### src/rtl/cvm300_spi_responder.sv
// -----------------------------------------------------------------------------
// cvm300_spi_responder
//   SPI slave for the CVM300 configuration register space. A frame is 16 bits,
//   MSB first, sampled on spi_clk rise: R/W (1 = write), 7-bit address, 8-bit
//   data. Read data is shifted out on spi_clk fall. All SPI inputs are
//   oversampled by the system clock through SYNC_STAGES-deep synchronizers.
//
// Ports
//   clk          system clock, all logic on rising edge
//   reset        synchronous active-high reset
//   spi_en       frame enable from master (active high)
//   spi_clk      serial clock from master (idle low, async to clk)
//   spi_mosi     serial data from master
//   spi_miso     serial read data to master
//   spi_miso_oe  tristate enable for spi_miso, high only while read data driven
//   wr_valid     one-cycle pulse after a completed write frame
//   wr_addr      address of the last completed write
//   wr_data      data of the last completed write
//   dbg_addr     local readback address
//   dbg_data     register contents at dbg_addr (combinational)
//   abort_count  saturating count of frames ended before bit 16
// -----------------------------------------------------------------------------
module cvm300_spi_responder #(
  parameter logic [7:0] CHIP_ID     = 8'h5A,
  parameter int         SYNC_STAGES = 2
) (
  input  logic       clk,
  input  logic       reset,
  input  logic       spi_en,
  input  logic       spi_clk,
  input  logic       spi_mosi,
  output logic       spi_miso,
  output logic       spi_miso_oe,
  output logic       wr_valid,
  output logic [6:0] wr_addr,
  output logic [7:0] wr_data,
  input  logic [6:0] dbg_addr,
  output logic [7:0] dbg_data,
  output logic [7:0] abort_count
);

  typedef enum logic [2:0] {IDLE, CMD, WDATA, RDATA, DONE} state_t;

  localparam logic [6:0] ID_ADDR = 7'h7F;

  state_t                 state;
  logic [SYNC_STAGES-1:0] en_sync, sclk_sync, mosi_sync;
  logic [SYNC_STAGES-1:0] fill;      // marks when the synchronizer outputs are real
  logic                   en_q, sclk_q, armed;
  logic [3:0]             bit_cnt;
  logic [7:0]             sr;
  logic [7:0]             rd_shift;
  logic [6:0]             cmd_addr;
  logic [7:0]             regs [128];

  logic en_s, sclk_s, mosi_s;
  logic en_rise, en_fall, sclk_rise, sclk_fall;
  logic [7:0] next_sr;

  assign en_s   = en_sync[SYNC_STAGES-1];
  assign sclk_s = sclk_sync[SYNC_STAGES-1];
  assign mosi_s = mosi_sync[SYNC_STAGES-1];

  // A rise only counts once spi_en has genuinely been seen low after reset, so
  // an enable held high across reset does not look like a fresh frame start.
  assign en_rise   = en_s & ~en_q & armed;
  assign en_fall   = ~en_s & en_q;
  assign sclk_rise = sclk_s & ~sclk_q;
  assign sclk_fall = ~sclk_s & sclk_q;

  // Shift register value including the bit sampled this cycle.
  assign next_sr = {sr[6:0], mosi_s};

  assign dbg_data = (dbg_addr == ID_ADDR) ? CHIP_ID : regs[dbg_addr];

  // NOTE: all state below uses non-blocking assignments so every flop samples
  // the pre-edge value of the others, matching the hardware it describes.
  always_ff @(posedge clk) begin
    if (reset) begin
      en_sync   <= '0;
      sclk_sync <= '0;
      mosi_sync <= '0;
      fill      <= '0;
    end else begin
      en_sync   <= (en_sync << 1)   | SYNC_STAGES'(spi_en);
      sclk_sync <= (sclk_sync << 1) | SYNC_STAGES'(spi_clk);
      mosi_sync <= (mosi_sync << 1) | SYNC_STAGES'(spi_mosi);
      fill      <= (fill << 1)      | SYNC_STAGES'(1'b1);
    end
  end

  always_ff @(posedge clk) begin
    if (reset) begin
      state       <= IDLE;
      en_q        <= 1'b0;
      sclk_q      <= 1'b0;
      armed       <= 1'b0;
      bit_cnt     <= '0;
      sr          <= '0;
      rd_shift    <= '0;
      cmd_addr    <= '0;
      spi_miso    <= 1'b0;
      spi_miso_oe <= 1'b0;
      wr_valid    <= 1'b0;
      wr_addr     <= '0;
      wr_data     <= '0;
      abort_count <= '0;
      // NOTE: the register file is architecturally defined to read 00 after
      // reset, so it is built from resettable flops rather than a RAM macro.
      for (int i = 0; i < 128; i++) regs[i] <= '0;
    end else begin
      en_q     <= en_s;
      sclk_q   <= sclk_s;
      wr_valid <= 1'b0;
      if (fill[SYNC_STAGES-1] && !en_s) armed <= 1'b1;

      if (en_fall) begin
        if ((state == CMD || state == WDATA || state == RDATA) && abort_count != 8'hFF)
          abort_count <= abort_count + 8'd1;
        state       <= IDLE;
        spi_miso    <= 1'b0;
        spi_miso_oe <= 1'b0;
      end else if (en_rise) begin
        // Also restarts a frame whose closing spi_en fall was never observed.
        state       <= CMD;
        bit_cnt     <= '0;
        spi_miso    <= 1'b0;
        spi_miso_oe <= 1'b0;
      end else begin
        case (state)
          CMD: if (sclk_rise) begin
            sr      <= next_sr;
            bit_cnt <= bit_cnt + 4'd1;
            if (bit_cnt == 4'd7) begin
              cmd_addr <= next_sr[6:0];
              if (next_sr[7]) begin
                state <= WDATA;
              end else begin
                state    <= RDATA;
                rd_shift <= (next_sr[6:0] == ID_ADDR) ? CHIP_ID : regs[next_sr[6:0]];
              end
            end
          end
          WDATA: if (sclk_rise) begin
            sr      <= next_sr;
            bit_cnt <= bit_cnt + 4'd1;
            if (bit_cnt == 4'd15) begin
              state <= DONE;
              if (cmd_addr != ID_ADDR) begin
                regs[cmd_addr] <= next_sr;
                wr_valid       <= 1'b1;
                wr_addr        <= cmd_addr;
                wr_data        <= next_sr;
              end
            end
          end
          RDATA: begin
            if (sclk_fall) begin
              spi_miso    <= rd_shift[7];
              rd_shift    <= {rd_shift[6:0], 1'b0};
              spi_miso_oe <= 1'b1;
            end else if (sclk_rise) begin
              bit_cnt <= bit_cnt + 4'd1;
              if (bit_cnt == 4'd15) state <= DONE;
            end
          end
          IDLE, DONE: ;
          default: state <= IDLE;
        endcase
      end
    end
  end

endmodule
### config.mk
export PLATFORM = ihp-sg13g2
export DESIGN_NAME = cvm300_spi_responder
export DESIGN_NICKNAME = d
export VERILOG_FILES = /design/src/rtl/cvm300_spi_responder.sv
export SDC_FILE = /design/constraint.sdc
export NUM_CORES = 2
export LEC_CHECK = 0
export BUFFER_PORTS_ARGS = -buffer_cell sg13g2_buf_2
export CAP_MARGIN = 20
export CORE_MARGIN = 20
export CORE_UTILIZATION = 40
export DETAILED_ROUTE_END_ITERATION = 10
export HOLD_SLACK_MARGIN = 0.1
export PLACE_DENSITY = 0.59
export SYNTH_ARGS = -nofsm -noshare
export SYNTH_HDL_FRONTEND = slang
export SYNTH_SLANG_ARGS = --single-unit
### constraint.sdc
create_clock -name clk -period 5.82 [get_ports clk]
set_clock_uncertainty 0.2 [all_clocks]
set_input_delay 0.873 -clock clk [delete_from_list [all_inputs] [get_ports clk]]
set_output_delay 0.873 -clock clk [all_outputs]
set_load 0.1 [all_outputs]
## After elaboration in Yosys (flattened, before gate mapping)

Memories as Yosys holds them, arrays and structs flattened.
Index checks and enable logic that the tools add are counted.

| cells by class | value |
|---|---|
| $add $sub $neg | 2 |
| reduce and logical (&&, ||, !) cells | 22 |
| multiplexer cells | 33 |
| eq/ne operators | 19 |
| bitwise logic cells | 15 |

Operators by type and width:

| cell | count |
|---|---|
| $mux W8 | 7 |
| $pmux W8 S2 | 1 |
| $mux W3 | 5 |
| $eq A7 B7 Y1 const B | 2 |
| $mux W1 | 14 |
| $mux W4 | 3 |
| $pmux W3 S4 | 1 |
| $reduce_and A4 Y1 | 3 |
| $ne A2 B2 Y1 const B | 5 |
| $add A8 B1 Y8 const B | 1 |
| $ne A8 B8 Y1 const B | 1 |
| $pmux W4 S2 | 1 |
| $reduce_or A8 Y1 | 1 |
| $mux W7 | 1 |
| $ne A7 B7 Y1 const B | 1 |
| $not A1 Y1 | 7 |
| $reduce_and A7 Y1 | 1 |
| $eq A3 B2 Y1 const B | 2 |
| $ne A3 B3 Y1 const B | 2 |
| $or A2 B1 Y2 | 3 |
| $reduce_and A6 Y1 | 1 |
| $reduce_or A2 Y1 | 3 |
| $and A1 B1 Y1 | 5 |
| $reduce_and A5 Y1 | 1 |
| other kinds (16) | 19 |

| word-level totals | value |
|---|---|
| logic and storage cells | 112 |
| output and inout port bits | 34 |
| bits in writable memories | 1,024 |
| register bits | 66 |
| memories | 1 |

Memory list:

| name | words | width | rd ports | clocked after Yosys merged registers in | wr ports | line | text |
|---|---|---|---|---|---|---|---|
| regs | 128 | 8 | 2 | 0 | 128 | 54 | `logic [7:0] regs [128];` |

## Logic depth before layout (Yosys ltp)

| depth | value |
|---|---|
| depth in word-level cells | 11 |
| mapped depth | 12 |
| depth with buffers taken out | 7 |

## Worst setup path before layout

OpenSTA, ideal clock, no wires.

| timing | value |
|---|---|
| path kind | input to output |
| start | input port dbg_addr[2] |
| end | output port dbg_data[4] |
| stages | 7 |
| data required time | 4.747 ns |
| slack | 1.886 ns |
| data arrival time | 2.861 ns |
| path through | buf_2 > buf_1 > mux4_1 > mux4_1 > mux4_1 > nand3_1 > nand4_1 |

| on the way | value |
|---|---|
| longest elaborated chain between the ends | 2 |

Ends and longest elaborated chain:

| element | line | text |
|---|---|---|
| start, declared | 37 | `input logic [6:0] dbg_addr,` |
| $mem_v2 Z128 W8 / $eq A7 B7 Y1 (equally long branches) | n/a |  |
| $mux W8 (*) | 74 | `assign dbg_data = (dbg_addr == ID_ADDR) ? CHIP_ID : regs[dbg_addr];` |
| end, declared | 38 | `output logic [7:0] dbg_data,` |

Every way passes the cells marked *; elsewhere a longest branch is shown, timed or not.

## Final worst setup path

Ends and elaborated chain as after synthesis.

==> impl_metrics.csv <==
group,metric,value,unit
drt,via_count,49726,
setup_path,crit_family,"buffers and inverters",
setup_path,worstPathMaxFanout,8,
synthesis,synth_top_area_share,44.49,%
power,power.leakage,10890,nW
setup_path,cp_slowest_cell,"buf_1",
sta,finalMaxSlewViolations,0,
synthesis,seq_area_frac_synth,44.49,%
placed_design,portBuffers,45,
setup_path,path_buf_inv,6,
setup_path,rr_worst_depth,14,
job,max_cap_violations,0,
setup_path,r2r_start,"sr[0]",
global_route,grt_overflow,0,
cts,cts_resized,0,
floorplan,ios,46,
power,max-vdd-ir-drop,4.995,mV
setup_path,ff2ff_setup_slack,2.25,ns
hold_path,worstHoldPathType,"reg -> reg",
final_layout,layout_common_cells,"nand2_1 (1315), dfrbpq_1 (1082), tiehi (1082)",
sta,drv_fanout,1,
drt,dr.pass1.iters,5,
floorplan,rows,143,
setup_path,cp_data_required_time,4.75,ns
cts,clkTransAtPathRegs,0.02,ns
setup_path,startpoint,"dbg_addr[2]",
synthesis,synthFlopType,"dfrbpq_1",
final_layout,mostFrequentLayoutCell,"nand2_1",
setup_path,cp.depth,10,
status,violations,"fanout limit",
setup_path,cp.arrival,3.53,ns
drt,drtIter0Drc,3563,
power,switching_share,15.58,%
cts,cts_tree,"built",
setup_path,cpPeakStageDelay,0.39,ns
power,clkPwrFrac,40.7,%
sta,fin_crit,4.602,ns
drt,drt_wl_total,306.1,mm
power,intPower,15.25,mW
status,status,"finished with violations",
sta,setup_viol,0,
global_route,grt_usage,11.20,%
setup_path,reg2reg_to,"rd_shift[2]",
setup_path,cp_common_cell,"buf_1",
placed_design,gp_congestion,0.5599,
final_layout,num_antenna_cells,0,
cts,cts_num_sinks,1082,
sta,relSlewSlack,50.88,%
setup_path,critPathKind,"in -> out",
hold_path,min_path_cells,2,
hold_path,whs_endpoint,"spi_miso_oe",
synthesis,synth_area_leaders,"dfrbpq_1 (44%), mux4_1 (17%), nand2_1 (8.0%)",
final_layout,nets,7409,
floorplan,taps,0,
drt,wl_per_cell,41.35,um
setup_path,startpoint_type,"input port",
floorplan,fp.dieW,585.7,um
synthesis,ys.warnings.count,1,
sta,hold_viol,0,
sta,timing.final.crit_share,79.07,%
cts,clkLatencyLatePin,0.44,ns
cts,cts_made_buffers,185,
sta,rsz0062_at_grt,"no",
setup_path,end_kind,"output pin",
drt,drc,0,
floorplan,die_area,343100,um^2
hold_path,min_from,"spi_miso_oe",
synthesis,synth_seq_cells,1082,
drt,vias_per_cell,6.716,
power,p_seq_share,55.8,%
power,p_switching,2.815,mW
global_route,grt_start_max_net_pins,17,
global_route,grt_pass1_wl,430.0,mm
sta,fin_tns_setup,0,ns
synthesis,synth_area_per_cell,19.87,um^2
drt,postRouteAntennaNets,0,
synthesis,synth_cell_types,38,
power,powerDensity,137.1,nW/um^2
cts,htree_levels,5,
sta,tightestPinTransition,1.232,ns
global_route,antenna_found_initial,0,
sta,holdWs,0.09381,ns
synthesis,synth_top_area_cell,"dfrbpq_1",
cts,cts_root_buffer,"buf_16",
placed_design,dp_cells,7203,
floorplan,die_h,585.7,um
synthesis,syn_inst,5997,
final_layout,drive_gt1_share,4.930,%
cts,cts_buffer_depth,4,
power,total_power,18.07,mW
global_route,grt_pass1_vias,49687,
setup_path,path_cells,"buf_2, buf_8, buf_1, buf_1, buf_1, mux4_1, mux2_1, nand3b_1, nand4_1, buf_2",
placed_design,dp_hpwl,242.6,mm
sta,fmaxAchievable,217.3,MHz
floorplan,core,294700,um^2
synthesis,syn_area,119100,um^2
power,p_comb_share,3.5,%
final_layout,final_cells,7404,
floorplan,initial_core_util,40.42,%
final_layout,area_delta_synth_final,10.61,%
-- layer usage --
| layer | routed length (um) | track usage, % |
|---|---|---|
| Metal5 | 1032 | 0.08892 |
| Metal4 | 17950 | 0.6315 |
| Metal3 | 143300 | 19.12 |
| Metal2 | 143800 | 25.54 |
-- worst min-delay path, cell delays in order, from the launching register on --
cell and delay [ns]:
dfrbpq_1 0.17, inv_1 0.03, a21oi_1 0.05
-- cell type report --
class,count,area [um^2]
fillers,16960,163000
multi-input cells,4171,55600
flip-flops and latches,1082,53010
clock buffers,194,8800
tie cells,1082,7853
repair buffers,853,6398
inverters,22,119.8
-- kinds of logic after synthesis --
group           count (synthesis)  share of synthesized area (%)
simple gates                 2267                          15.47
flops                        1082                          44.49
mux                           990                          23.97
compound gates                903                          7.088
buf+inv                       743                          8.832
xor+xnor                       11                         0.1340
other cells                     1                       0.006092
-- synth_stat cells, drive strengths merged (6+ instances only) --
| master | n |
|---|---|
| mux2 | 459 |
| or2 | 6 |
| buf | 721 |
| nand3 | 107 |
| nand2 | 1368 |
| and4 | 9 |
| nand4 | 36 |
| a221oi | 31 |
| nor4 | 16 |
| inv | 22 |
| and2 | 34 |
| nand3b | 10 |
| xor2 | 6 |
| a22oi | 41 |
| nor3 | 20 |
| nor2b | 385 |
| a21oi | 80 |
| dfrbpq | 1082 |
| mux4 | 531 |
| o21ai | 748 |
| nand2b | 88 |
| nor2 | 175 |
-- worst max path at each step --
stage and to:
4_1_cts dbg_data[4], 6_report dbg_data[4], 3_3_place_gp dbg_data[4], 2_1_floorplan dbg_data[4]
5_1_grt dbg_data[4], 3_5_place_dp dbg_data[4]
-- power by group through the flow --
stage	Combinational, mW	Clock, mW	Sequential [mW]
floorplan	0.511	0	10.2
finish	0.640	7.35	10.1
CTS	0.622	7.35	10.1
global route	0.677	7.64	10.1
detailed placement	0.619	0	10.2
global placement	0.615	0	10.2
-- per-stage QoR --
| stage | cell area, um^2 | worst slack [ns] | util, % |
|---|---|---|---|
| 2_1_floorplan | 127000 | 1.886 | - |
| 3_3_place_gp | 122900 | 1.200 | 41.68 |
| 3_5_place_dp | 122900 | 1.216 | 41.68 |
| 4_1_cts | 131800 | 1.211 | 44.71 |
| 5_1_grt | 131800 | 1.076 | 44.71 |
| 6_report | 131800 | 1.218 | 44.71 |
-- timing repair --
item | 4_1_cts | 5_1_grt
setup buffers | 0 | 0
hold buffers | 7 | 0
endpoints found under the hold margin | 7 | 0
-- registers in the layout (all words and copies together) (netlist names), 2 cells and up --
name         count
abort_count      8
bit_cnt          4
cmd_addr         7
en_sync          2
fill             2
mosi_sync        2
rd_shift         8
regs          1016
sclk_sync        2
sr               7
state            3
wr_addr          7
wr_data          8
Note: power is estimated with default switching activity, not from simulation.
